The PDK used here is IHP SG13G2 with a modified .lib file: the timing, capacitance and power values were changed, while the .lef, .gds and wire RC files are unchanged. All results below are for the modified .lib, and differ from what the original PDK gives.

`src/rtl/stump_alu_pkg.sv`:
```
// Shared encodings for the registered Stump ALU: function codes, flag bit
// positions and the control state type.
package stump_alu_pkg;

    localparam logic [2:0] FN_ADD  = 3'd0;
    localparam logic [2:0] FN_ADC  = 3'd1;
    localparam logic [2:0] FN_SUB  = 3'd2;
    localparam logic [2:0] FN_SBC  = 3'd3;
    localparam logic [2:0] FN_AND  = 3'd4;
    localparam logic [2:0] FN_OR   = 3'd5;
    localparam logic [2:0] FN_ADDR = 3'd6;
    localparam logic [2:0] FN_MUL  = 3'd7;

    localparam int FLAG_N = 3;
    localparam int FLAG_Z = 2;
    localparam int FLAG_V = 1;
    localparam int FLAG_C = 0;

    typedef enum logic {IDLE, MUL_RUN} state_t;

    function automatic logic [3:0] mk_flags(input logic n, input logic z,
                                            input logic v, input logic c);
        logic [3:0] f;
        f         = '0;
        f[FLAG_N] = n;
        f[FLAG_Z] = z;
        f[FLAG_V] = v;
        f[FLAG_C] = c;
        return f;
    endfunction

endpackage

```
`src/rtl/stump_mul_iter.sv`:
```
// Iterative unsigned shift-add multiplier: one partial product per cycle.
// done is asserted during the final iteration; product is the value loaded on that edge.
module stump_mul_iter #(
    parameter int WIDTH = 16
) (
    input  logic                 clk,
    input  logic                 rst,
    input  logic                 start,
    input  logic [WIDTH-1:0]     a,
    input  logic [WIDTH-1:0]     b,
    output logic                 done,
    output logic [2*WIDTH-1:0]   product
);
    localparam int CW = $clog2(WIDTH + 1);

    logic [WIDTH-1:0]   mcand;
    logic [2*WIDTH-1:0] acc;
    logic [CW-1:0]      cnt;
    logic [WIDTH:0]     hi_sum;

    // Low half of acc starts as the multiplier and shifts out as the product shifts in.
    always_comb begin
        hi_sum  = {1'b0, acc[2*WIDTH-1:WIDTH]} + (acc[0] ? {1'b0, mcand} : '0);
        product = {hi_sum, acc[WIDTH-1:1]};
        done    = (cnt == CW'(1));
    end

    always_ff @(posedge clk) begin
        if (rst) begin
            mcand <= '0;
            acc   <= '0;
            cnt   <= '0;
        end else if (start) begin
            mcand <= a;
            acc   <= {{WIDTH{1'b0}}, b};
            cnt   <= CW'(WIDTH);
        end else if (cnt != '0) begin
            acc   <= product;
            cnt   <= cnt - CW'(1);
        end
    end

endmodule

```
`src/rtl/stump_seq_alu.sv`:
```
// Registered Stump ALU with valid/ready handshake, persistent NZVC register
// and an optional iterative multiply on func 7.
module stump_seq_alu #(
    parameter int WIDTH  = 16,
    parameter bit MUL_EN = 1'b1
) (
    input  logic             clk,
    input  logic             rst,
    input  logic             in_valid,
    output logic             in_ready,
    input  logic [WIDTH-1:0] operand_a,
    input  logic [WIDTH-1:0] operand_b,
    input  logic [2:0]       func,
    input  logic             c_in,
    input  logic             csh,
    input  logic             set_flags,
    output logic             out_valid,
    input  logic             out_ready,
    output logic [WIDTH-1:0] result,
    output logic [3:0]       flags_out,
    output logic [3:0]       flags_reg,
    output logic             busy
);
    import stump_alu_pkg::*;

    state_t             state, state_next;
    logic               accept, is_mul, mul_start, mul_done, mul_sf;
    logic [WIDTH-1:0]   b_op, alu_res, mul_res;
    logic               cin_op, carry_msb, v_bit, c_bit, alu_sf;
    logic [WIDTH:0]     sum;
    logic [3:0]         alu_flags, mul_flags;
    logic [2*WIDTH-1:0] mul_prod;

    assign in_ready  = !rst && (state == IDLE) && (!out_valid || out_ready);
    assign accept    = in_valid && in_ready;
    assign is_mul    = MUL_EN && (func == FN_MUL);
    assign mul_start = accept && is_mul;
    assign busy      = (state == MUL_RUN);

    always_comb begin
        b_op   = operand_b;
        cin_op = 1'b0;
        case (func)
            FN_ADC: cin_op = c_in;
            FN_SUB: begin b_op = ~operand_b; cin_op = 1'b1;  end
            FN_SBC: begin b_op = ~operand_b; cin_op = ~c_in; end
            default: ;
        endcase
        sum       = {1'b0, operand_a} + {1'b0, b_op} + {{WIDTH{1'b0}}, cin_op};
        carry_msb = operand_a[WIDTH-1] ^ b_op[WIDTH-1] ^ sum[WIDTH-1];

        alu_res = '0;
        v_bit   = 1'b0;
        c_bit   = 1'b0;
        case (func)
            FN_ADD, FN_ADC, FN_ADDR: begin
                alu_res = sum[WIDTH-1:0];
                v_bit   = carry_msb ^ sum[WIDTH];
                c_bit   = sum[WIDTH];
            end
            FN_SUB, FN_SBC: begin
                alu_res = sum[WIDTH-1:0];
                v_bit   = carry_msb ^ sum[WIDTH];
                c_bit   = ~sum[WIDTH];
            end
            FN_AND: begin alu_res = operand_a & operand_b; c_bit = csh; end
            FN_OR:  begin alu_res = operand_a | operand_b; c_bit = csh; end
            default: ;
        endcase
        alu_flags = mk_flags(alu_res[WIDTH-1], alu_res == '0, v_bit, c_bit);
        // ADDR never reports flags; func 7 only reaches here when it is illegal.
        if (func == FN_ADDR || func == FN_MUL)
            alu_flags = '0;
        alu_sf = set_flags && (func != FN_ADDR) && (func != FN_MUL);

        mul_res   = mul_prod[WIDTH-1:0];
        mul_flags = mk_flags(mul_res[WIDTH-1], mul_res == '0,
                             |mul_prod[2*WIDTH-1:WIDTH], 1'b0);
    end

    always_comb begin
        state_next = state;
        case (state)
            IDLE:    if (mul_start) state_next = MUL_RUN;
            MUL_RUN: if (mul_done)  state_next = IDLE;
            default: state_next = IDLE;
        endcase
    end

    always_ff @(posedge clk) begin
        if (rst) state <= IDLE;
        else     state <= state_next;
    end

    always_ff @(posedge clk) begin
        if (rst) begin
            out_valid <= 1'b0;
            result    <= '0;
            flags_out <= '0;
            flags_reg <= '0;
            mul_sf    <= 1'b0;
        end else begin
            if (out_valid && out_ready)
                out_valid <= 1'b0;
            if (accept && !is_mul) begin
                result    <= alu_res;
                flags_out <= alu_flags;
                out_valid <= 1'b1;
                if (alu_sf) flags_reg <= alu_flags;
            end else if (mul_start) begin
                mul_sf <= set_flags;
            end else if (state == MUL_RUN && mul_done) begin
                result    <= mul_res;
                flags_out <= mul_flags;
                out_valid <= 1'b1;
                if (mul_sf) flags_reg <= mul_flags;
            end
        end
    end

    if (MUL_EN) begin : g_mul
        stump_mul_iter #(.WIDTH(WIDTH)) u_mul (
            .clk     (clk),
            .rst     (rst),
            .start   (mul_start),
            .a       (operand_a),
            .b       (operand_b),
            .done    (mul_done),
            .product (mul_prod)
        );
    end else begin : g_nomul
        assign mul_done = 1'b0;
        assign mul_prod = '0;
    end

endmodule
```
`config.mk`:
```
export PLATFORM = ihp-sg13g2
export DESIGN_NAME = stump_seq_alu
export DESIGN_NICKNAME = d
export VERILOG_FILES = /design/src/rtl/stump_alu_pkg.sv /design/src/rtl/stump_mul_iter.sv /design/src/rtl/stump_seq_alu.sv
export SDC_FILE = /design/constraint.sdc
export NUM_CORES = 1
export LEC_CHECK = 0
export BUFFER_PORTS_ARGS = -buffer_cell sg13g2_buf_2
export CORE_UTILIZATION = 50
export CTS_CLUSTER_DIAMETER = 200
export CTS_CLUSTER_SIZE = 7
export DETAILED_ROUTE_END_ITERATION = 8
export LIB_FILES = /design/modified/sg13g2_stdcell_typ_1p20V_25C.lib
export PLACE_DENSITY_LB_ADDON = 0.25
export SLEW_MARGIN = 20
export SYNTH_ARGS = -nofsm -noshare
export SYNTH_HDL_FRONTEND = slang
export SYNTH_SLANG_ARGS = --single-unit
```
`constraint.sdc`:
```
create_clock -name clk -period 3.12 [get_ports clk]
set_clock_uncertainty 0.15 [all_clocks]
set_input_delay 0.468 -clock clk [delete_from_list [all_inputs] [get_ports clk]]
set_output_delay 0.468 -clock clk [all_outputs]
set_load 0.005 [all_outputs]
```
`ihp-sg13g2_excerpts/config.mk`:
```
# From ihp-sg13g2/config.mk (excerpt)
# A value set with ?= is a default, which the design's own settings replace.
export DONT_USE_CELLS += \
sg13g2_lgcp_1 \
sg13g2_sighold \
sg13g2_slgcp_1 \
sg13g2_dfrbp_2
export IO_PLACER_V ?= Metal2
export IO_PLACER_H ?= Metal3
export CORE_MARGIN ?= 17.5
export PLACE_DENSITY ?= 0.65
export MIN_ROUTING_LAYER    ?= Metal2
export MAX_ROUTING_LAYER    ?= Metal5
```
`ihp-sg13g2_excerpts/tech.lef`:
```
# From ihp-sg13g2/lef/sg13g2_tech.lef (excerpt)
LAYER Metal1
  TYPE ROUTING ;
  DIRECTION HORIZONTAL ;
  PITCH 0.42 ;
  WIDTH 0.16 ;
END Metal1
LAYER Metal2
  TYPE ROUTING ;
  DIRECTION VERTICAL ;
  PITCH 0.48 ;
  WIDTH 0.20 ;
END Metal2
LAYER Metal3
  TYPE ROUTING ;
  DIRECTION HORIZONTAL ;
  PITCH 0.42 ;
  WIDTH 0.20 ;
END Metal3
LAYER Metal4
  TYPE ROUTING ;
  DIRECTION VERTICAL ;
  PITCH 0.48 ;
  WIDTH 0.20 ;
END Metal4
LAYER Metal5
  TYPE ROUTING ;
  DIRECTION HORIZONTAL ;
  PITCH 0.42 ;
  WIDTH 0.20 ;
END Metal5
# From ihp-sg13g2/lef/sg13g2_stdcell.lef (excerpt)
SITE CoreSite
  CLASS CORE ;
  SIZE 0.48 BY 3.78 ;
END CoreSite
```
`ihp-sg13g2_excerpts/setRC.tcl`:
```
# From ihp-sg13g2/setRC.tcl (excerpt)
# Resistance in kohm and capacitance in pF, per um of wire. Final timing uses extracted values instead.
set_layer_rc -layer Metal2 -resistance 2.53519E-03 -capacitance 1.69121E-04
set_layer_rc -layer Metal3 -resistance 1.54329E-03 -capacitance 1.82832E-04
set_layer_rc -layer Metal4 -resistance 6.31424E-04 -capacitance 1.66454E-04
set_layer_rc -layer Metal5 -resistance 6.84051E-04 -capacitance 8.57431E-05
set_wire_rc -signal -resistance 2.07259E-03 -capacitance 1.73072E-04
set_wire_rc -clock -resistance 2.48603E-03 -capacitance 1.44812E-04
```
`ihp-sg13g2_excerpts/modified/cells.lib`:
```
/* modified .lib: these are not the original PDK's values */
/* Excerpt of the modified library that the flow read. It holds, for a selection of cell families,
   the type with the most total area after synthesis of the first run. Some cells of the worst setup
   path after synthesis of the first run are included. Delay tables are given for some arcs of that
   path, cut to the rows and columns near its slews and loads. Of an arc's conditions, only those
   that set its delay on the path are kept. The other tables are samples, cut to their first index
   points. Other cells, attributes and tables are omitted. */
/* /design/modified/sg13g2_stdcell_typ_1p20V_25C.lib (modified) */
library (sg13g2_stdcell_typ_1p20V_25C) {
  delay_model : table_lookup;
  capacitive_load_unit (1,pf);
  leakage_power_unit : "1pW";
  time_unit : "1ns";
  voltage_unit : "1V";
  nom_voltage : 1.2;
  power_lut_template (POWER_7x7ds1) {
    variable_1 : input_transition_time;
    variable_2 : total_output_net_capacitance;
  }
  lu_table_template (TIMING_DELAY_7x7ds1) {
    variable_1 : input_net_transition;
    variable_2 : total_output_net_capacitance;
  }
  power_lut_template (passive_POWER_7x1ds1) {
    variable_1 : input_transition_time;
  }
  cell (sg13g2_a21oi_1) {
    area : 9.072;
    cell_leakage_power : 95.0159;
    pin (Y) {
      direction : "output";
      function : "!((A1*A2)+B1)";
      internal_power () {
        related_pin : "B1";
        rise_power (POWER_7x7ds1) {
          index_1 ("0.0186, 0.0966");
          index_2 ("0.001, 0.0234, 0.039");
          values ( \
            "0.00264574, 0.00317362, 0.00312492", \
            "0.00257561, 0.00288001, 0.00293668" \
          );
        }
      }
    }
    pin (A1) {
      direction : "input";
      capacitance : 0.00328517;
    }
    pin (A2) {
      direction : "input";
      capacitance : 0.00332394;
    }
    pin (B1) {
      direction : "input";
      capacitance : 0.00313734;
    }
  }
  cell (sg13g2_a221oi_1) {
    area : 14.5152;
    pin (Y) {
      direction : "output";
      function : "!((A1*A2)+(B1*B2)+C1)";
      timing () {
        related_pin : "B1";
        timing_sense : negative_unate;
        timing_type : combinational;
        when : "(A1 * !A2 * B2 * !C1)";
        cell_rise (TIMING_DELAY_7x7ds1) {
          index_1 ("0.0186, 0.0966");
          index_2 ("0.001, 0.0234");
          values ( \
            "0.0792115, 0.245873", \
            "0.101347, 0.270539" \
          );
        }
      }
    }
    pin (A1) {
      direction : "input";
      capacitance : 0.00323354;
    }
    pin (A2) {
      direction : "input";
      capacitance : 0.00327269;
    }
    pin (B1) {
      direction : "input";
      capacitance : 0.00318774;
    }
    pin (B2) {
      direction : "input";
      capacitance : 0.00329244;
    }
    pin (C1) {
      direction : "input";
      capacitance : 0.00311293;
    }
  }
  cell (sg13g2_and2_1) {
    area : 9.072;
    cell_leakage_power : 71.5572;
    pin (X) {
      direction : "output";
      function : "(A*B)";
    }
    pin (A) {
      direction : "input";
      capacitance : 0.00251713;
    }
    pin (B) {
      direction : "input";
      capacitance : 0.00251076;
    }
  }
  cell (sg13g2_and3_1) {
    area : 12.7008;
    pin (X) {
      direction : "output";
      function : "(A*B*C)";
      timing () {
        related_pin : "C";
        timing_sense : positive_unate;
        timing_type : combinational;
        cell_fall (TIMING_DELAY_7x7ds1) {
          index_1 ("0.0186, 0.0966, 0.174");
          index_2 ("0.001, 0.0234");
          values ( \
            "0.0400924, 0.0741286", \
            "0.0624068, 0.09686", \
            "0.0775298, 0.11278" \
          );
        }
      }
    }
    pin (A) {
      direction : "input";
      capacitance : 0.00251036;
    }
    pin (B) {
      direction : "input";
      capacitance : 0.00248927;
    }
    pin (C) {
      direction : "input";
      capacitance : 0.00249726;
    }
  }
  cell (sg13g2_buf_1) {
    area : 7.2576;
    cell_leakage_power : 99.2853;
    pin (X) {
      direction : "output";
      function : "A";
    }
    pin (A) {
      direction : "input";
      capacitance : 0.0027387;
    }
  }
  cell (sg13g2_buf_4) {
    area : 14.5152;
    pin (X) {
      direction : "output";
      function : "A";
      timing () {
        related_pin : "A";
        timing_sense : positive_unate;
        timing_type : combinational;
        cell_fall (TIMING_DELAY_7x7ds1) {
          index_1 ("0.0186, 0.0966");
          index_2 ("0.001, 0.0936, 0.156");
          values ( \
            "0.046209, 0.093718, 0.119924", \
            "0.0738854, 0.122141, 0.148462" \
          );
        }
      }
    }
    pin (A) {
      direction : "input";
      capacitance : 0.0044796;
    }
  }
  cell (sg13g2_dfrbpq_1) {
    area : 48.9888;
    cell_leakage_power : 342.046;
    pin (Q) {
      direction : "output";
      function : "IQ";
      timing () {
        related_pin : "CLK";
        timing_sense : non_unate;
        timing_type : rising_edge;
        cell_rise (TIMING_DELAY_7x7ds1) {
          index_1 ("0.0186, 0.0966, 0.174");
          index_2 ("0.001, 0.0234");
          values ( \
            "0.115671, 0.163951", \
            "0.143473, 0.192179", \
            "0.162468, 0.211085" \
          );
        }
      }
    }
    pin (CLK) {
      direction : "input";
      capacitance : 0.00396064;
      internal_power () {
        rise_power (passive_POWER_7x1ds1) {
          index_1 ("0.0186, 0.0966");
          values ( \
            "0.00950025, 0.00916803" \
          );
        }
      }
    }
    pin (D) {
      direction : "input";
      capacitance : 0.00203006;
    }
    pin (RESET_B) {
      direction : "input";
      capacitance : 0.00727392;
    }
    ff (IQ,IQN) {
      clear : "RESET_B'";
      clocked_on : "CLK";
      next_state : "D";
    }
  }
  cell (sg13g2_inv_1) {
    area : 5.4432;
    cell_leakage_power : 52.9227;
    pin (Y) {
      direction : "output";
      function : "!(A)";
      timing () {
        related_pin : "A";
        timing_sense : negative_unate;
        timing_type : combinational;
        cell_rise (TIMING_DELAY_7x7ds1) {
          index_1 ("0.0186, 0.0966");
          index_2 ("0.001, 0.0234, 0.039");
          values ( \
            "0.010488, 0.0432974, 0.0653499", \
            "0.020315, 0.0649633, 0.0878944" \
          );
        }
      }
    }
    pin (A) {
      direction : "input";
      capacitance : 0.00384238;
    }
  }
  cell (sg13g2_mux2_1) {
    area : 18.144;
    cell_leakage_power : 275.9;
    pin (X) {
      direction : "output";
      function : "(!S*A0)+(S*A1)";
      timing () {
        related_pin : "S";
        timing_sense : negative_unate;
        timing_type : combinational;
        when : "(A0 * !A1)";
        cell_fall (TIMING_DELAY_7x7ds1) {
          index_1 ("0.0186, 0.0966");
          index_2 ("0.001, 0.0234");
          values ( \
            "0.117816, 0.173981", \
            "0.146193, 0.202297" \
          );
        }
      }
    }
    pin (A0) {
      direction : "input";
      capacitance : 0.00316983;
    }
    pin (A1) {
      direction : "input";
      capacitance : 0.00328846;
    }
    pin (S) {
      direction : "input";
      capacitance : 0.00575735;
    }
  }
  cell (sg13g2_nand2_1) {
    area : 7.2576;
    cell_leakage_power : 89.3702;
    pin (Y) {
      direction : "output";
      function : "!(A*B)";
      timing () {
        related_pin : "A";
        timing_sense : negative_unate;
        timing_type : combinational;
        cell_rise (TIMING_DELAY_7x7ds1) {
          index_1 ("0.0186, 0.0966, 0.174");
          index_2 ("0.001, 0.0234");
          values ( \
            "0.0179472, 0.0686196", \
            "0.0345274, 0.102315", \
            "0.0428016, 0.129013" \
          );
        }
      }
      internal_power () {
        related_pin : "B";
        rise_power (POWER_7x7ds1) {
          index_1 ("0.0186, 0.0966");
          index_2 ("0.001, 0.0234");
          values ( \
            "0.00143861, 0.00154742", \
            "0.00132611, 0.00144703" \
          );
        }
      }
    }
    pin (A) {
      direction : "input";
      capacitance : 0.00346312;
    }
    pin (B) {
      direction : "input";
      capacitance : 0.00357374;
    }
  }
  cell (sg13g2_nor2_1) {
    area : 7.2576;
    cell_leakage_power : 94.5328;
    pin (Y) {
      direction : "output";
      function : "!(A+B)";
    }
    pin (A) {
      direction : "input";
      capacitance : 0.00380085;
    }
    pin (B) {
      direction : "input";
      capacitance : 0.00364882;
    }
  }
  cell (sg13g2_nor2b_2) {
    area : 12.7008;
    pin (Y) {
      direction : "output";
      function : "!(A+!B_N)";
      timing () {
        related_pin : "B_N";
        timing_sense : positive_unate;
        timing_type : combinational;
        cell_rise (TIMING_DELAY_7x7ds1) {
          index_1 ("0.0186, 0.0966");
          index_2 ("0.001, 0.0468, 0.078");
          values ( \
            "0.0636314, 0.173325, 0.246062", \
            "0.094433, 0.204223, 0.27719" \
          );
        }
      }
    }
    pin (A) {
      direction : "input";
      capacitance : 0.00708956;
    }
    pin (B_N) {
      direction : "input";
      capacitance : 0.00335059;
    }
  }
  cell (sg13g2_o21ai_1) {
    area : 9.072;
    cell_leakage_power : 83.5824;
    pin (Y) {
      direction : "output";
      function : "!((A1+A2)*B1)";
      timing () {
        related_pin : "A1";
        timing_sense : negative_unate;
        timing_type : combinational;
        cell_rise (TIMING_DELAY_7x7ds1) {
          index_1 ("0.0186, 0.0966, 0.174");
          index_2 ("0.001, 0.0234");
          values ( \
            "0.0621626, 0.207973", \
            "0.0886739, 0.23811", \
            "0.105912, 0.263901" \
          );
        }
      }
    }
    pin (A1) {
      direction : "input";
      capacitance : 0.00354013;
    }
    pin (A2) {
      direction : "input";
      capacitance : 0.00350763;
    }
    pin (B1) {
      direction : "input";
      capacitance : 0.00337011;
    }
  }
  cell (sg13g2_or4_1) {
    area : 14.5152;
    cell_leakage_power : 80.6709;
    pin (X) {
      direction : "output";
      function : "(A+B+C+D)";
      timing () {
        related_pin : "A";
        timing_sense : positive_unate;
        timing_type : combinational;
        cell_fall (TIMING_DELAY_7x7ds1) {
          index_1 ("0.0186, 0.0966");
          index_2 ("0.001, 0.0234, 0.039");
          values ( \
            "0.184462, 0.270559, 0.311211", \
            "0.210385, 0.296461, 0.337826" \
          );
        }
      }
    }
    pin (A) {
      direction : "input";
      capacitance : 0.00251021;
    }
    pin (B) {
      direction : "input";
      capacitance : 0.00242224;
    }
    pin (C) {
      direction : "input";
      capacitance : 0.00239046;
    }
    pin (D) {
      direction : "input";
      capacitance : 0.00231082;
    }
  }
  cell (sg13g2_tiehi) {
    area : 7.2576;
    cell_leakage_power : 38.9043;
    pin (L_HI) {
      direction : "output";
      function : "1";
    }
  }
  cell (sg13g2_xnor2_1) {
    area : 14.5152;
    cell_leakage_power : 149.971;
    pin (Y) {
      direction : "output";
      function : "!(A^B)";
      timing () {
        related_pin : "A";
        timing_sense : non_unate;
        timing_type : combinational;
        cell_rise (TIMING_DELAY_7x7ds1) {
          index_1 ("0.0186, 0.0966, 0.174");
          index_2 ("0.001, 0.0234, 0.039");
          values ( \
            "0.0337256, 0.115577, 0.171335", \
            "0.0508014, 0.135521, 0.191505", \
            "0.0614093, 0.152748, 0.209215" \
          );
        }
      }
    }
    pin (A) {
      direction : "input";
      capacitance : 0.00635262;
    }
    pin (B) {
      direction : "input";
      capacitance : 0.00574979;
    }
  }
}
```
The following results are with the modified .lib, not the original.
# ---- After elaboration in Yosys (flattened, before gate mapping)
# Index checks and enable logic that the tools add are counted.
dict set report word_totals {
  ff_bits 80
  latchBits 0
  mem_bits_rw 0
  romBits 0
  in_bits 42
  out_inout_bits 27
  elab_cells 96
  mem_count 0
}
dict set report classes {
  n_addsub 4
  n_mul 0
  div_mod_pow 0
  order_cmp 0
  n_eq_ne 12
  shift 0
  n_mux 29
  n_bitwise 10
  n_reduce_logical 30
}
# op n
set ops {}
lappend ops {{two-way mux 16 bit} 7}
lappend ops {{case mux 16 bit (3 select lines)} 1}
lappend ops {{two-way mux 4 bit} 9}
lappend ops {{adder 16 x 16 -> 17 bit} 2}
lappend ops {{zero test 16 bit} 2}
lappend ops {{adder 17 x 1 -> 17 bit} 1}
lappend ops {{AND 16 bit} 1}
lappend ops {{NOT 16 bit} 1}
lappend ops {{OR 16 bit} 1}
lappend ops {{OR reduction 16 bit} 1}
lappend ops {{== test 3 bit, second input constant} 4}
lappend ops {{two-way mux 5 bit} 2}
lappend ops {{logical AND 1 bit} 9}
lappend ops {{two-way mux 1 bit} 7}
lappend ops {{== test 3 x 2 -> 1 bit, second input constant} 2}
lappend ops {{!= test 3 bit, second input constant} 2}
lappend ops {{case mux 1 bit (3 select lines)} 2}
lappend ops {{nonzero test 2 bit} 3}
lappend ops {{OR reduction 2 bit} 3}
lappend ops {{== test 5 x 1 -> 1 bit, second input constant} 1}
lappend ops {{nonzero test 5 bit} 1}
lappend ops {{OR reduction 5 bit} 1}
lappend ops {{subtractor 5 x 1 -> 5 bit, second input constant} 1}
lappend ops {{!= test 2 bit, second input constant} 2}
lappend ops {{10 further kinds} 19}

# ---- Logic depth before layout (Yosys ltp)
# Gate-level depths: netlist of the first run.
dict set report logic_depth {
  ltp_word 11
  mapped_depth 18
  ltp_nobuf 12
}

# ---- Modules after synthesis
# Synthesis of the first run repeated with hierarchy kept, for this count alone.
dict set report unflattened {
  hier_cells 1391
  hier_area_um2 16420.7
}
# module instances cells_each area_each_um2 seq_area_each_um2
set by_module_without_submodules {}
lappend by_module_without_submodules {stump_seq_alu 1 873 9571.8 1322.7}
lappend by_module_without_submodules {stump_mul_iter 1 518 6849.0 2596.4}

# ---- Worst setup path after synthesis of the first run
# No wires, ideal clock.
dict set report synth_timing {
  path_type {input to register}
  start {in func[1]}
  end {reg flags_reg[3]}
  setup_time_ns 0.090
  arrival_time_ns 2.124
  required_time_ns 2.880
  path_slack_ns 0.756
  stages 16
  n_path_buf 4
  path_cell_list {buf_8 -> nor2b_2 -> mux2_1 -> and3_1 -> or4_1 -> buf_4 -> a21o_1 -> a21o_1 -> buf_4 -> a221oi_1 -> buf_4 -> nor3_1 -> or4_1 -> or3_1 -> a221oi_1 -> nor2_1}
}
dict set report synth_between {
  elab_chain_cells 9
  word_cells_on_any_way 31
  cone_classes {add/sub (2); eq/ne (11); mux (6); reduce/logical (12)}
}
# item line_no
set synth_rtl {}
lappend synth_rtl {{start: declaration} stump_seq_alu.sv:13} ;# input logic [2:0] func,
lappend synth_rtl {{== test 3 x 2 -> 1 bit} {stump_seq_alu.sv:43, stump_seq_alu.sv:55}}
lappend synth_rtl {{OR reduction 2 bit (no source line)} n/a}
lappend synth_rtl {{two-way mux 16 bit} n/a}
lappend synth_rtl {{adder 16 x 16 -> 17 bit} stump_seq_alu.sv:49} ;# sum = {1'b0, operand_a} + {1'b0, b_op} + {{WIDTH{1'b0}}, cin_op};
lappend synth_rtl {{adder 17 x 1 -> 17 bit} stump_seq_alu.sv:49}
lappend synth_rtl {{case mux 16 bit (3 select lines)} stump_seq_alu.sv:55} ;# case (func)
lappend synth_rtl {{two-way mux 4 bit} stump_seq_alu.sv:72} ;# if (func == FN_ADDR || func == FN_MUL)
lappend synth_rtl {{two-way mux 4 bit} stump_seq_alu.sv:109} ;# if (alu_sf) flags_reg <= alu_flags;
lappend synth_rtl {{two-way mux 4 bit} stump_seq_alu.sv:105} ;# if (accept && !is_mul) begin
lappend synth_rtl {{end signal: assignment} stump_seq_alu.sv:109}
lappend synth_rtl {{end signal: assignment} stump_seq_alu.sv:116} ;# if (mul_sf) flags_reg <= mul_flags;
lappend synth_rtl {{end: declaration} stump_seq_alu.sv:21} ;# output logic [3:0] flags_reg,
# Parallel ways exist; a longest one is shown, timed or not. The select of a mux whose other input is x is not followed.
# A chain may end at the register's enable or synchronous reset.

# ---- Final worst setup path of the first run
dict set report layout_timing {
  start {in func[1]}
  end {reg flags_reg[2]}
}
dict set report layout_between {
  elab_chain_cells 10
  word_cells_on_any_way 32
  cone_classes {add/sub (2); eq/ne (11); mux (6); reduce/logical (13)}
}
# item line_no
set layout_rtl {}
lappend layout_rtl {{== test 3 x 2 -> 1 bit} {stump_seq_alu.sv:43, stump_seq_alu.sv:55}}
lappend layout_rtl {{OR reduction 2 bit (no source line)} n/a}
lappend layout_rtl {{two-way mux 16 bit} n/a}
lappend layout_rtl {{adder 16 x 16 -> 17 bit} stump_seq_alu.sv:49}
lappend layout_rtl {{adder 17 x 1 -> 17 bit} stump_seq_alu.sv:49}
lappend layout_rtl {{case mux 16 bit (3 select lines)} stump_seq_alu.sv:55}
lappend layout_rtl {{zero test 16 bit} stump_seq_alu.sv:70} ;# alu_flags = mk_flags(alu_res[WIDTH-1], alu_res == '0, v_bit, c_bit);
lappend layout_rtl {{two-way mux 4 bit} stump_seq_alu.sv:72}
lappend layout_rtl {{two-way mux 4 bit} stump_seq_alu.sv:109}
lappend layout_rtl {{two-way mux 4 bit} stump_seq_alu.sv:105}
# Parallel ways exist; a longest one is shown, timed or not. The select of a mux whose other input is x is not followed.

# ---- Cells and area after synthesis of the first run, for the excerpt's cell types
# lib_cell n area_um2
set synth_cells_by_type {}
lappend synth_cells_by_type {dfrbpq_1 80 3919.1}
lappend synth_cells_by_type {nand2_1 194 1408.0}
lappend synth_cells_by_type {a21oi_1 138 1251.9}
lappend synth_cells_by_type {nor2_1 157 1139.4}
lappend synth_cells_by_type {o21ai_1 96 870.9}
lappend synth_cells_by_type {xnor2_1 60 870.9}
lappend synth_cells_by_type {buf_1 108 783.8}
lappend synth_cells_by_type {mux2_1 31 562.5}
lappend synth_cells_by_type {a221oi_1 29 420.9}
lappend synth_cells_by_type {inv_1 44 239.5}
lappend synth_cells_by_type {and2_1 26 235.9}
lappend synth_cells_by_type {and3_1 16 203.2}
lappend synth_cells_by_type {or4_1 14 203.2}
lappend synth_cells_by_type {buf_4 5 72.6}
lappend synth_cells_by_type {nor2b_2 1 12.7}
lappend synth_cells_by_type {tiehi 1 7.3}
lappend synth_cells_by_type {{other types (20)} 349 3818.0}
lappend synth_cells_by_type {total 1349 16019.9}

# ---- Slew, load and delay along the worst setup path after synthesis of the first run
# No wires, ideal clock.
dict set report synth_path_start {
  path_type {input to register}
  input_arrival_ns 0.4680
}
# lib_cell arc edge_in_out input_transition_ns fanout load_pF arc_delay_ns
set synth_arcs {}
lappend synth_arcs {buf_8 A->X rise->rise 0.0000 8 0.0277 0.0424}
lappend synth_arcs {nor2b_2 B_N->Y rise->rise 0.0196 3 0.0222 0.1147}
lappend synth_arcs {mux2_1 S->X rise->fall 0.0877 4 0.0127 0.1723}
lappend synth_arcs {and3_1 C->X fall->fall 0.0531 1 0.0025 0.0523}
lappend synth_arcs {or4_1 A->X fall->fall 0.0126 1 0.0043 0.1951}
lappend synth_arcs {buf_4 A->X fall->fall 0.0457 6 0.0190 0.0652}
lappend synth_arcs {a21o_1 A1->X fall->fall 0.0225 1 0.0028 0.0819}
lappend synth_arcs {a21o_1 B1->X fall->fall 0.0227 1 0.0043 0.0841}
lappend synth_arcs {buf_4 A->X fall->fall 0.0259 8 0.0290 0.0632}
lappend synth_arcs {a221oi_1 B1->Y fall->rise 0.0274 1 0.0047 0.1090}
lappend synth_arcs {buf_4 A->X rise->rise 0.1081 9 0.0353 0.1077}
lappend synth_arcs {nor3_1 B->Y rise->fall 0.0404 1 0.0025 0.0315}
lappend synth_arcs {or4_1 A->X fall->fall 0.0230 2 0.0063 0.2064}
lappend synth_arcs {or3_1 A->X fall->fall 0.0522 3 0.0099 0.1728}
lappend synth_arcs {a221oi_1 A1->Y fall->rise 0.0545 1 0.0037 0.1199}
lappend synth_arcs {nor2_1 B->Y rise->fall 0.0967 1 0.0020 0.0379}
dict set report synth_capture {
  arrival_time_ns 2.1243
  required_time_ns 2.8803
  path_slack_ns 0.7560
}

The following results are with the modified .lib, not the original.
==> flow_summary_export.csv, run 1 <==
group,metric,value,unit
run_status,status,"complete, but fails checks",
run_status,failed_checks,"fanout limit",
critical_path,crit_path_top_delay_cell,"a221oi_1",
floorplan,die_y,214.0,um
yosys,synthCells,1349,
clocking,cts_resized,0,
critical_path,cp_max_fo,8,
timing,relSlewSlack,83.17,%
critical_path,critPathArrivalTime,2.70,ns
placement,gp_congestion,0.5034,
timing,rsz0062_at_grt,"no",
timing,final.setup.tns,0,ns
hold_path,hold_depth,2,
clocking,cts_root_buf,"buf_8",
placement,port_buffers,68,
clocking,h-tree-depth,4,
power,p_leak,637.7,nW
power,peakVddDrop,5.287,mV
critical_path,reg2reg_slack,1.02,ns
clocking,clk_latency,0.23,ns
finish,regMostFlops,"g_mul.u_mul.acc",
timing,tightest_slew,0.4220,ns
critical_path,cp.required,3.10,ns
job,drv_cap,0,
timing,fin_crit_sh,87.14,%
clocking,clockBufferDepth,2,
clocking,cts_made_buffers,17,
finish,final_cell_mix,"nand2_1 (194), nor2_1 (157), a21oi_1 (138)",
finish,multi_input_area,10750,um2
grt,grt_pass1_wl,59.70,mm
finish,nFillCells,1886,
grt,grt_max_degree,17,
yosys,syn_avg_cell_area,11.88,um2
yosys,syn_area,16020,um2
hold_path,hp-start,"flags_reg[1]",
timing,setup_violations,0,
placement,placed_cells,1485,
critical_path,timing.critical_path.to_type,"register",
yosys,ys_warn_count,1,
routing,drt_iter0_drc,785,
floorplan,row_count,46,
finish,area_growth,10.58,%
critical_path,r2r_start,"g_mul.u_mul.acc[0]",
critical_path,r2r_end,"flags_reg[1]",
placement,post-dp-hpwl,31.02,mm
finish,fin_cells,1502,
timing,drv_fanout,1,
routing,drt-total-wl,38.27,mm
critical_path,critPathKind,"in2reg",
clocking,path_clk_slew,0.02,ns
yosys,synth_top_area_cell,"dfrbpq_1",
finish,regArea,3919,um2
floorplan,taps,0,
clocking,clock_sinks,80,
grt,overflow,0,
critical_path,reg2regPathDepth,15,
yosys,synthTopCellsByArea,"dfrbpq_1 (24%), nand2_1 (8.8%), a21oi_1 (7.8%), nor2_1 (7.1%), xnor2_1 (5.4%)",
clocking,cts_tree,"done",
grt,antenna_found_initial,0,
clocking,cts_hold_buf,0,
timing,fmax,367.8,MHz
timing,slew_viol_final,0,
grt,grtUsageTotal,11.03,%
hold_path,hold_end,"flags_reg[1]",
grt,grt_pass1_vias,9264,
routing,drtAntennaViolNets,0,
finish,final_common_cell,"nand2_1",
routing,first_pass_iters,5,
critical_path,cp-start-kind,"input pin",
yosys,netlist.area_leader.share,24.46,%
routing,remaining_drc_errors,0,
timing,hold_violations,0,
floorplan,core,31050,um2
finish,nNetsFinal,1546,
floorplan,ios,69,
routing,viasPerCell,6.564,
floorplan,die_area,45800,um2
hold_path,min_path_type,"reg2reg",
finish,drive_gt1_share,6.125,%
critical_path,cpPeakStageDelay,0.37,ns
critical_path,critPathMostFrequentCell,"a221oi_1",
finish,antenna_cells,0,
floorplan,die_w,214.0,um
yosys,synth_cell_types,36,
yosys,yosysSeqAreaShare,24.46,%
floorplan,initial_core_util,51.60,%
power,cellPowerDensity,215.2,nW/um2
finish,largest_reg_flops,32,
routing,wl_per_cell,25.48,um
routing,dr_total_vias,9859,
finish,reg_top3,"g_mul.u_mul.acc (32), g_mul.u_mul.mcand (16), result (16)",
timing,fin_crit,2.719,ns
critical_path,critical_path.cell_chain,"buf_2, nor2b_2, buf_1, buf_1, mux2_1, a21o_1, a21o_1, a221oi_1, o21ai_1, a221oi_1, nor3_1, or4_1, nor3_1, nand4_1, a221oi_1",
yosys,ys_ff_latch,80,
clocking,cts_setup_buffers,0,
==> critical path, delay by kind of cell <==
kind	cells	cell delay [ns]
buffers and inverters	3	0.41
and+or+nand+nor	5	0.72
AOI/OAI and AO/OA	6	0.91
muxes	1	0.17
==> final cells by class <==
cell class,count,area share [%]
sequential,80,22.12
multi-input combinational,1096,60.70
tie,80,3.277
clock buffer,17,4.230
timing repair buffer,185,8.316
inverter,44,1.352
==> how the worst max path moves through the flow <==
stage	start	to	slack [ns]
after floorplan	func[1]	flags_reg[3]	0.76
after global placement	func[1]	flags_reg[3]	0.27
after global routing	func[1]	flags_reg[2]	0.27
after CTS	func[1]	flags_reg[2]	0.44
after detailed placement	func[1]	flags_reg[2]	0.20
final	func[1]	flags_reg[2]	0.40
==> per-layer routing <==
metal / global-route usage (%) / wire length (um)
Metal2: 28.01 / 19360
Metal4: 0.2218 / 2403
Metal5: 0 / 61
Metal3: 17.03 / 16440
==> cells in the mapped netlist <==
master,count
or3_1,7
a221oi_1,29
nand2b_1,31
and3_1,16
nand2_1,194
nor4_1,26
nor2_1,157
and2_1,26
dfrbpq_1,80
inv_1,44
or2_1,8
a22oi_1,34
nand4_1,21
tiehi,1
mux4_1,2
nand2_2,2
buf_16,1
a21oi_1,138
o21ai_1,96
nand3b_1,10
xnor2_1,60
buf_8,5
nand3_1,35
buf_1,108
buf_4,5
nor3_1,75
nor2b_1,24
and4_1,8
nor3_2,2
or4_1,14
mux2_1,31
buf_2,9
nor2b_2,1
a21oi_2,1
xor2_1,20
a21o_1,28
==> per-stage QoR <==
stage	power [mW]	hold WS (ns)	worst slack, ns	area [um2]	utilization (%)
floorplan	2.323	0.05050	0.7560	16590	-
global placement	2.612	0.05930	0.2652	16970	54.65
detailed placement	2.637	0.06581	0.2025	16970	54.65
CTS	3.817	0.07637	0.4424	17720	57.06
global route	4.001	0.08411	0.2698	17720	57.06
finish	3.812	0.07384	0.4011	17720	57.06
==> where the power goes <==
| part | total [mW] | switching, mW | internal (mW) |
|---|---|---|---|
| clock network | 1.16 | 0.406 | 0.756 |
| registers | 1.40 | 0.0791 | 1.32 |
| logic | 1.25 | 0.828 | 0.426 |
==> cells by family after synthesis <==
logic type / count (synthesis) / synth area share (%)
other: 1 / 0.04530
buffers and inverters: 172 / 8.370
and+or+nand+nor: 657 / 35.39
xor gates and xnor gates: 80 / 7.249
AOI/OAI and AO/OA: 326 / 20.49
muxes: 33 / 3.987
DFF: 80 / 24.46
Power figures use the tool's default switching activity.
==> inputs of run 2 (changes only) <==
--- a/config.mk
+++ b/config.mk
@@ -5,6 +5,7 @@
 export SDC_FILE = /design/constraint.sdc
 export NUM_CORES = 1
 export LEC_CHECK = 0
+export ABC_AREA = 1
 export BUFFER_PORTS_ARGS = -buffer_cell sg13g2_buf_2
 export CORE_UTILIZATION = 50
 export CTS_CLUSTER_DIAMETER = 200
The following results are with the modified .lib, not the original.
==> run 2 against run 1 <==
The run still ends with fanout limit unresolved. Worst setup slack better by 0.45 ns. Combinational power down 31%. Register-to-register slack lost 0.17 ns. Critical path type is now reg2reg. Critical endpoint is now flags_out[1]. Largest cell class unchanged. Highest routed layer is now Metal4.
==> flow_summary_export.csv, run 2 <==
group,metric,value,unit
run_status,status,"complete, but fails checks",
run_status,failed_checks,"fanout limit",
routing,viasPerCell,5.682,
timing,tightest_slew,0.3248,ns
critical_path,cpPeakStageDelay,0.22,ns
placement,gp_congestion,0.5146,
critical_path,reg2regPathDepth,28,
hold_path,hold_depth,2,
grt,grt_max_degree,17,
finish,final_common_cell,"nand2_1",
finish,reg_top3,"g_mul.u_mul.acc (32), g_mul.u_mul.mcand (16), result (16)",
finish,regMostFlops,"g_mul.u_mul.acc",
floorplan,taps,0,
hold_path,hold_end,"g_mul.u_mul.mcand[8]",
timing,slew_viol_final,0,
critical_path,crit_path_top_delay_cell,"dfrbpq_1",
yosys,synth_top_area_cell,"dfrbpq_1",
critical_path,r2r_end,"flags_out[1]",
finish,finalInstanceArea,12110,um2
timing,hold_violations,0,
finish,finish.utilization,60.92,%
routing,remaining_drc_errors,0,
finish,drive_gt1_share,12.38,%
routing,drtAntennaViolNets,0,
yosys,synth_common_cells,"nand2_1 (103), a21oi_1 (97), o21ai_1 (97)",
placement,post-dp-hpwl,17.06,mm
critical_path,cp-startpoint,"g_mul.u_mul.acc[0]",
clocking,path_clk_slew,0.02,ns
yosys,synth_flop_cell,"dfrbpq_1",
placement,place_area,11360,um2
yosys,synthCells,787,
routing,wl_per_cell,22.04,um
finish,antenna_cells,0,
clocking,clockBufferDepth,2,
critical_path,cp.required,3.12,ns
critical_path,reg2reg_slack,0.85,ns
clocking,cts_setup_buffers,0,
floorplan,initial_core_util,51.00,%
clocking,h-tree-depth,4,
routing,drt_iter0_drc,227,
clocking,cts_root_buf,"buf_8",
routing,dr_total_vias,5460,
finish,nFillCells,1166,
grt,antenna_found_initial,0,
yosys,ys_ff_latch,80,
clocking,clock_sinks,80,
critical_path,timing.critical_path.to_type,"register",
job,drv_cap,0,
timing,fmax,440.7,MHz
hold_path,hp-start,"g_mul.u_mul.mcand[8]",
floorplan,row_count,37,
clocking,cts_hold_buf,0,
yosys,ys_warn_count,1,
floorplan,die_w,177.4,um
timing,setup_violations,0,
yosys,syn_area,10140,um2
timing,rsz0062_at_grt,"no",
routing,first_pass_iters,6,
yosys,synth_cell_types,32,
power,peakVddDrop,10.22,mV
critical_path,critPathArrivalTime,2.27,ns
critical_path,r2r_start,"g_mul.u_mul.acc[0]",
timing,fin_crit,2.269,ns
grt,grt_pass1_vias,5445,
critical_path,critPathMostFrequentCell,"nand2_1",
placement,port_buffers,68,
timing,final.setup.tns,0,ns
finish,largest_reg_flops,32,
routing,drt-total-wl,21.18,mm
clocking,cts_made_buffers,17,
critical_path,cp-start-kind,"register",
finish,area_growth,19.44,%
timing,fin_crit_sh,72.72,%
grt,overflow,0,
finish,final_cell_mix,"nand2_1 (103), a21oi_1 (97), o21ai_1 (97)",
yosys,syn_avg_cell_area,12.88,um2
power,p_leak,381.4,nW
critical_path,cp_max_fo,8,
grt,grtUsageTotal,9.183,%
yosys,synth_most_common_cell,"nand2_1",
floorplan,ios,69,
yosys,yosysSeqAreaShare,38.67,%
floorplan,die_area,31460,um2
power,cellPowerDensity,289.3,nW/um2
grt,grt_pass1_wl,33.44,mm
yosys,netlist.area_leader.share,38.67,%
clocking,cts_resized,0,
floorplan,die_y,177.4,um
floorplan,core,19870,um2
hold_path,min_path_type,"reg2reg",
yosys,synthTopCellsByArea,"dfrbpq_1 (39%), a21oi_1 (8.7%), o21ai_1 (8.7%), nand2_1 (7.4%), inv_1 (4.9%)",
critical_path,critPathKind,"reg2reg",
timing,drv_fanout,1,
clocking,cts_tree,"done",
finish,nNetsFinal,1005,
timing,relSlewSlack,87.05,%
clocking,clk_latency,0.23,ns
==> run 2: changes by cell type in the layout (fill, tap and decap cells not counted), moves of 14 or more <==
cell / delta
a21o_1: -28
a21oi_1: -41
a22oi_1: -27
buf_1: -70
inv_1: +48
mux2_1: -31
nand2_1: -91
nand2_2: +19
nand4_1: -18
nor2_1: -95
nor3_1: -66
nor4_1: -23
or4_1: -14
xnor2_1: -28
==> run 2: layer usage <==
layer	wire length (um)	GRT usage, %	part of all wire [%]	vias up
Metal1	-	-	-	2930
Metal2	10600	21.96	50	2406
Metal3	9895	15.41	47	124
Metal4	680	0	3.2	0
Metal5	0	0	0	-
==> run 2: worst max-delay path, delay by kind of cell (launching register included) <==
| kind | cells | cell delay (ns) |
|---|---|---|
| compound gates | 3 | 0.22 |
| flops | 1 | 0.22 |
| buf+inv | 1 | 0.14 |
| simple gates | 22 | 1.29 |
| xor+xnor | 2 | 0.15 |
==> run 2: through the flow <==
stage          cells  hold WS, ns  worst slack, ns  total power, mW
2_1_floorplan    866      0.04484            1.001            2.102
3_3_place_gp     944      0.05146           0.8128            2.315
3_5_place_dp     944      0.05577           0.7666            2.321
4_1_cts          961      0.06036           0.8389            3.515
5_1_grt          961      0.06629           0.5842            3.679
6_report         961      0.05899           0.8510            3.502
==> run 2: how the worst max path moves through the flow <==
stage,end,slack (ns),depth (start not counted)
after floorplan,flags_reg[2],1.00,30
after global placement,flags_out[1],0.81,30
after detailed placement,flags_out[1],0.77,29
after CTS,flags_out[1],0.84,28
after global routing,flags_out[1],0.58,27
final,flags_out[1],0.85,28
==> run 2: cell type report <==
type	count	area, um2	area share (%)
Timing Repair Buffer	114	950.7	7.854
Inverter	94	518.9	4.287
Tie cell	80	580.6	4.796
Clock buffer	17	749.3	6.190
Sequential cell	80	3919	32.37
Multi-Input combinational cell	576	5387	44.50
==> run 2: cell families (layout without fill, tap and decap cells) <==
logic type / Yosys count / after routing / share of synthesized area (%)
compound gates: 222 / 222 / 21.12
xor+xnor: 41 / 41 / 5.872
buf+inv: 130 / 225 / 8.110
flops: 80 / 80 / 38.67
other cells: 1 / 80 / 0.07161
simple gates: 313 / 313 / 26.16
==> run 2: power breakdown <==
part	internal [mW]	switching, mW
Sequential	1.39	0.0798
Combinational	0.316	0.544
Clock	0.757	0.419
Total	2.46	1.04
==> inputs of run 3 (changes only) <==
==> constraint.sdc (replaced) <==
create_clock -name clk -period 2.3 [get_ports clk]
set_clock_uncertainty 0.15 [all_clocks]
set_input_delay 0.345 -clock clk [delete_from_list [all_inputs] [get_ports clk]]
set_output_delay 0.345 -clock clk [all_outputs]
set_load 0.005 [all_outputs]
The following results are with the modified .lib, not the original.
==> run 3 against run 2 <==
Power increased by 36%. Maximum frequency grew 8.3%. Combinational power increased by 37%. The flow still finishes with violations (fanout limit). Die area unchanged. First-iteration DRC count grew 4.4%. Count of clock-buffer cells in the layout is the same. Global-route usage increased by 0.069 points. Worst setup slack lost 0.65 ns. Critical path depth is 1 lower. Cell count increased by 0.73%.
==> flow_summary_export.csv, run 3 (synthesis gave the netlist of run 2 again) <==
group,metric,value,unit
routing,drt_iter0_drc,237,
placement,post-dp-hpwl,17.13,mm
grt,grtUsageTotal,9.253,%
job,drv_cap,0,
timing,worst_hold_slack,0.06229,ns
critical_path,critPathArrivalTime,2.09,ns
timing,fmax,477.1,MHz
timing,slew_viol_final,0,
power,cellPowerDensity,391.4,nW/um2
finish,final_common_cell,"nand2_1",
clocking,cts_root_buf,"buf_8",
floorplan,initial_core_util,51.00,%
critical_path,crit_path_top_delay_cell,"dfrbpq_2",
finish,regArea,3921,um2
routing,wl_per_cell,21.84,um
placement,port_buffers,68,
hold_path,hold_end,"g_mul.u_mul.mcand[8]",
timing,tightest_slew,0.3010,ns
timing,setup_violations,0,
power,p_leak,386.0,nW
critical_path,r2r_start,"g_mul.u_mul.acc[0]",
hold_path,min_path_type,"reg2reg",
routing,viasPerCell,5.632,
placement,gp_congestion,0.5168,
run_status,failed_checks,"fanout limit",
finish,area_growth,19.98,%
floorplan,row_count,37,
routing,drt-total-wl,21.15,mm
grt,grt_max_degree,17,
grt,overflow,0,
floorplan,die_y,177.4,um
timing,fin_crit_sh,91.13,%
routing,remaining_drc_errors,0,
finish,regMostFlops,"g_mul.u_mul.acc",
run_status,status,"complete, but fails checks",
critical_path,r2r_end,"flags_out[1]",
routing,drtAntennaViolNets,0,
grt,grt_pass1_wl,33.62,mm
timing,fin_crit,2.096,ns
clocking,path_clk_slew,0.02,ns
critical_path,cp_num_buf_inv,1,
critical_path,reg2reg_slack,0.20,ns
critical_path,cp_max_fo,6,
critical_path,critPathKind,"reg2reg",
critical_path,cpLargestDelayFamily,"simple AND/OR/NAND/NOR gates",
floorplan,core,19870,um2
finish,antenna_cells,0,
finish,drive_gt1_share,12.50,%
hold_path,hp-start,"g_mul.u_mul.mcand[8]",
floorplan,die_area,31460,um2
timing,drv_fanout,1,
floorplan,die_w,177.4,um
clocking,clockBufferDepth,2,
grt,grt_pass1_vias,5554,
routing,dr_total_vias,5452,
finish,nNetsFinal,1012,
clocking,clk_latency,0.23,ns
finish,reg_top3,"g_mul.u_mul.acc (32), g_mul.u_mul.mcand (16), result (16)",
timing,relSlewSlack,87.99,%
finish,multi_input_area,5387,um2
power,peakVddDrop,10.14,mV
power,p_total,4.760,mW
hold_path,hold_depth,2,
floorplan,taps,0,
timing,hold_violations,0,
routing,first_pass_iters,4,
critical_path,cp.required,2.29,ns
critical_path,cp-start-kind,"register",
clocking,cts_made_buffers,17,
clocking,clock_sinks,80,
clocking,h-tree-depth,4,
floorplan,ios,69,
finish,largest_reg_flops,32,
finish,finalInstanceArea,12160,um2
critical_path,reg2regPathDepth,27,
finish,nFillCells,1126,
grt,antenna_found_initial,0,
clocking,cts_setup_buffers,0,
clocking,cts_tree,"done",
placement,place_area,11410,um2
finish,final_cell_mix,"nand2_1 (103), a21oi_1 (97), o21ai_1 (97)",
critical_path,cpPeakStageDelay,0.16,ns
critical_path,critPathMostFrequentCell,"nand2_1",
critical_path,timing.critical_path.to_type,"register",
[run 3: cell types whose count changed in the layout (fill, tap and decap cells not counted), sizes merged]
| cell | before | now |
|---|---|---|
| buf | 131 | 138 |
[run 3: per-stage QoR]
stage | setup TNS, ns | util (%) | cells | setup slack [ns]
6_report | 0 | 61.19 | 968 | 0.2040
5_1_grt | -0.01675 | 61.19 | 968 | -0.01675
3_5_place_dp | 0 | 57.40 | 951 | 0.06063
3_3_place_gp | 0 | 57.40 | 951 | 0.1229
4_1_cts | 0 | 61.18 | 968 | 0.1496
2_1_floorplan | 0 | - | 866 | 0.3037
[run 3: where the power goes]
part           total (mW)  switching, mW  internal, mW
registers            1.99          0.105          1.88
logic                1.18          0.747         0.438
clock network        1.59          0.562          1.03
total                4.76           1.41          3.35
[run 3: layout make-up]
| type | instances | share of cell area (%) |
|---|---|---|
| flip-flops and latches | 80 | 32.24 |
| multi-input cells | 576 | 44.30 |
| inverters | 94 | 4.267 |
| tie cells | 80 | 4.775 |
| repair buffers | 121 | 8.251 |
| clock buffers | 17 | 6.162 |
[run 3: worst max path at each step]
stage	cells past startpoint	startpoint	slack, ns	endpoint
global route	27	g_mul.u_mul.acc[0]	-0.02	flags_out[1]
detailed placement	30	func[2]	0.06	flags_reg[1]
finish	27	g_mul.u_mul.acc[0]	0.20	flags_out[1]
CTS	27	g_mul.u_mul.acc[0]	0.15	flags_out[1]
global placement	30	func[2]	0.12	flags_reg[2]
floorplan	30	func[2]	0.30	flags_reg[2]
[run 3: metal layers]
layer | GRT usage, % | wire, um
Metal5 | 0 | 0
Metal3 | 15.38 | 9793
Metal4 | 0 | 689
Metal2 | 22.32 | 10660
[run 3: timing repair]
action | 4_1_cts | 5_1_grt
hold buffers | 0 | 0
resized for setup | 0 | 2
setup endpoints to repair | 0 | 2
[run 3: worst register-to-register path, delay by kind of cell (launching register included)]
| family | cells | stage delay, ns |
|---|---|---|
| AOI/OAI and AO/OA | 2 | 0.13 |
| xor gates and xnor gates | 1 | 0.07 |
| buffers and inverters | 1 | 0.08 |
| DFF | 1 | 0.16 |
| and+or+nand+nor | 23 | 1.42 |
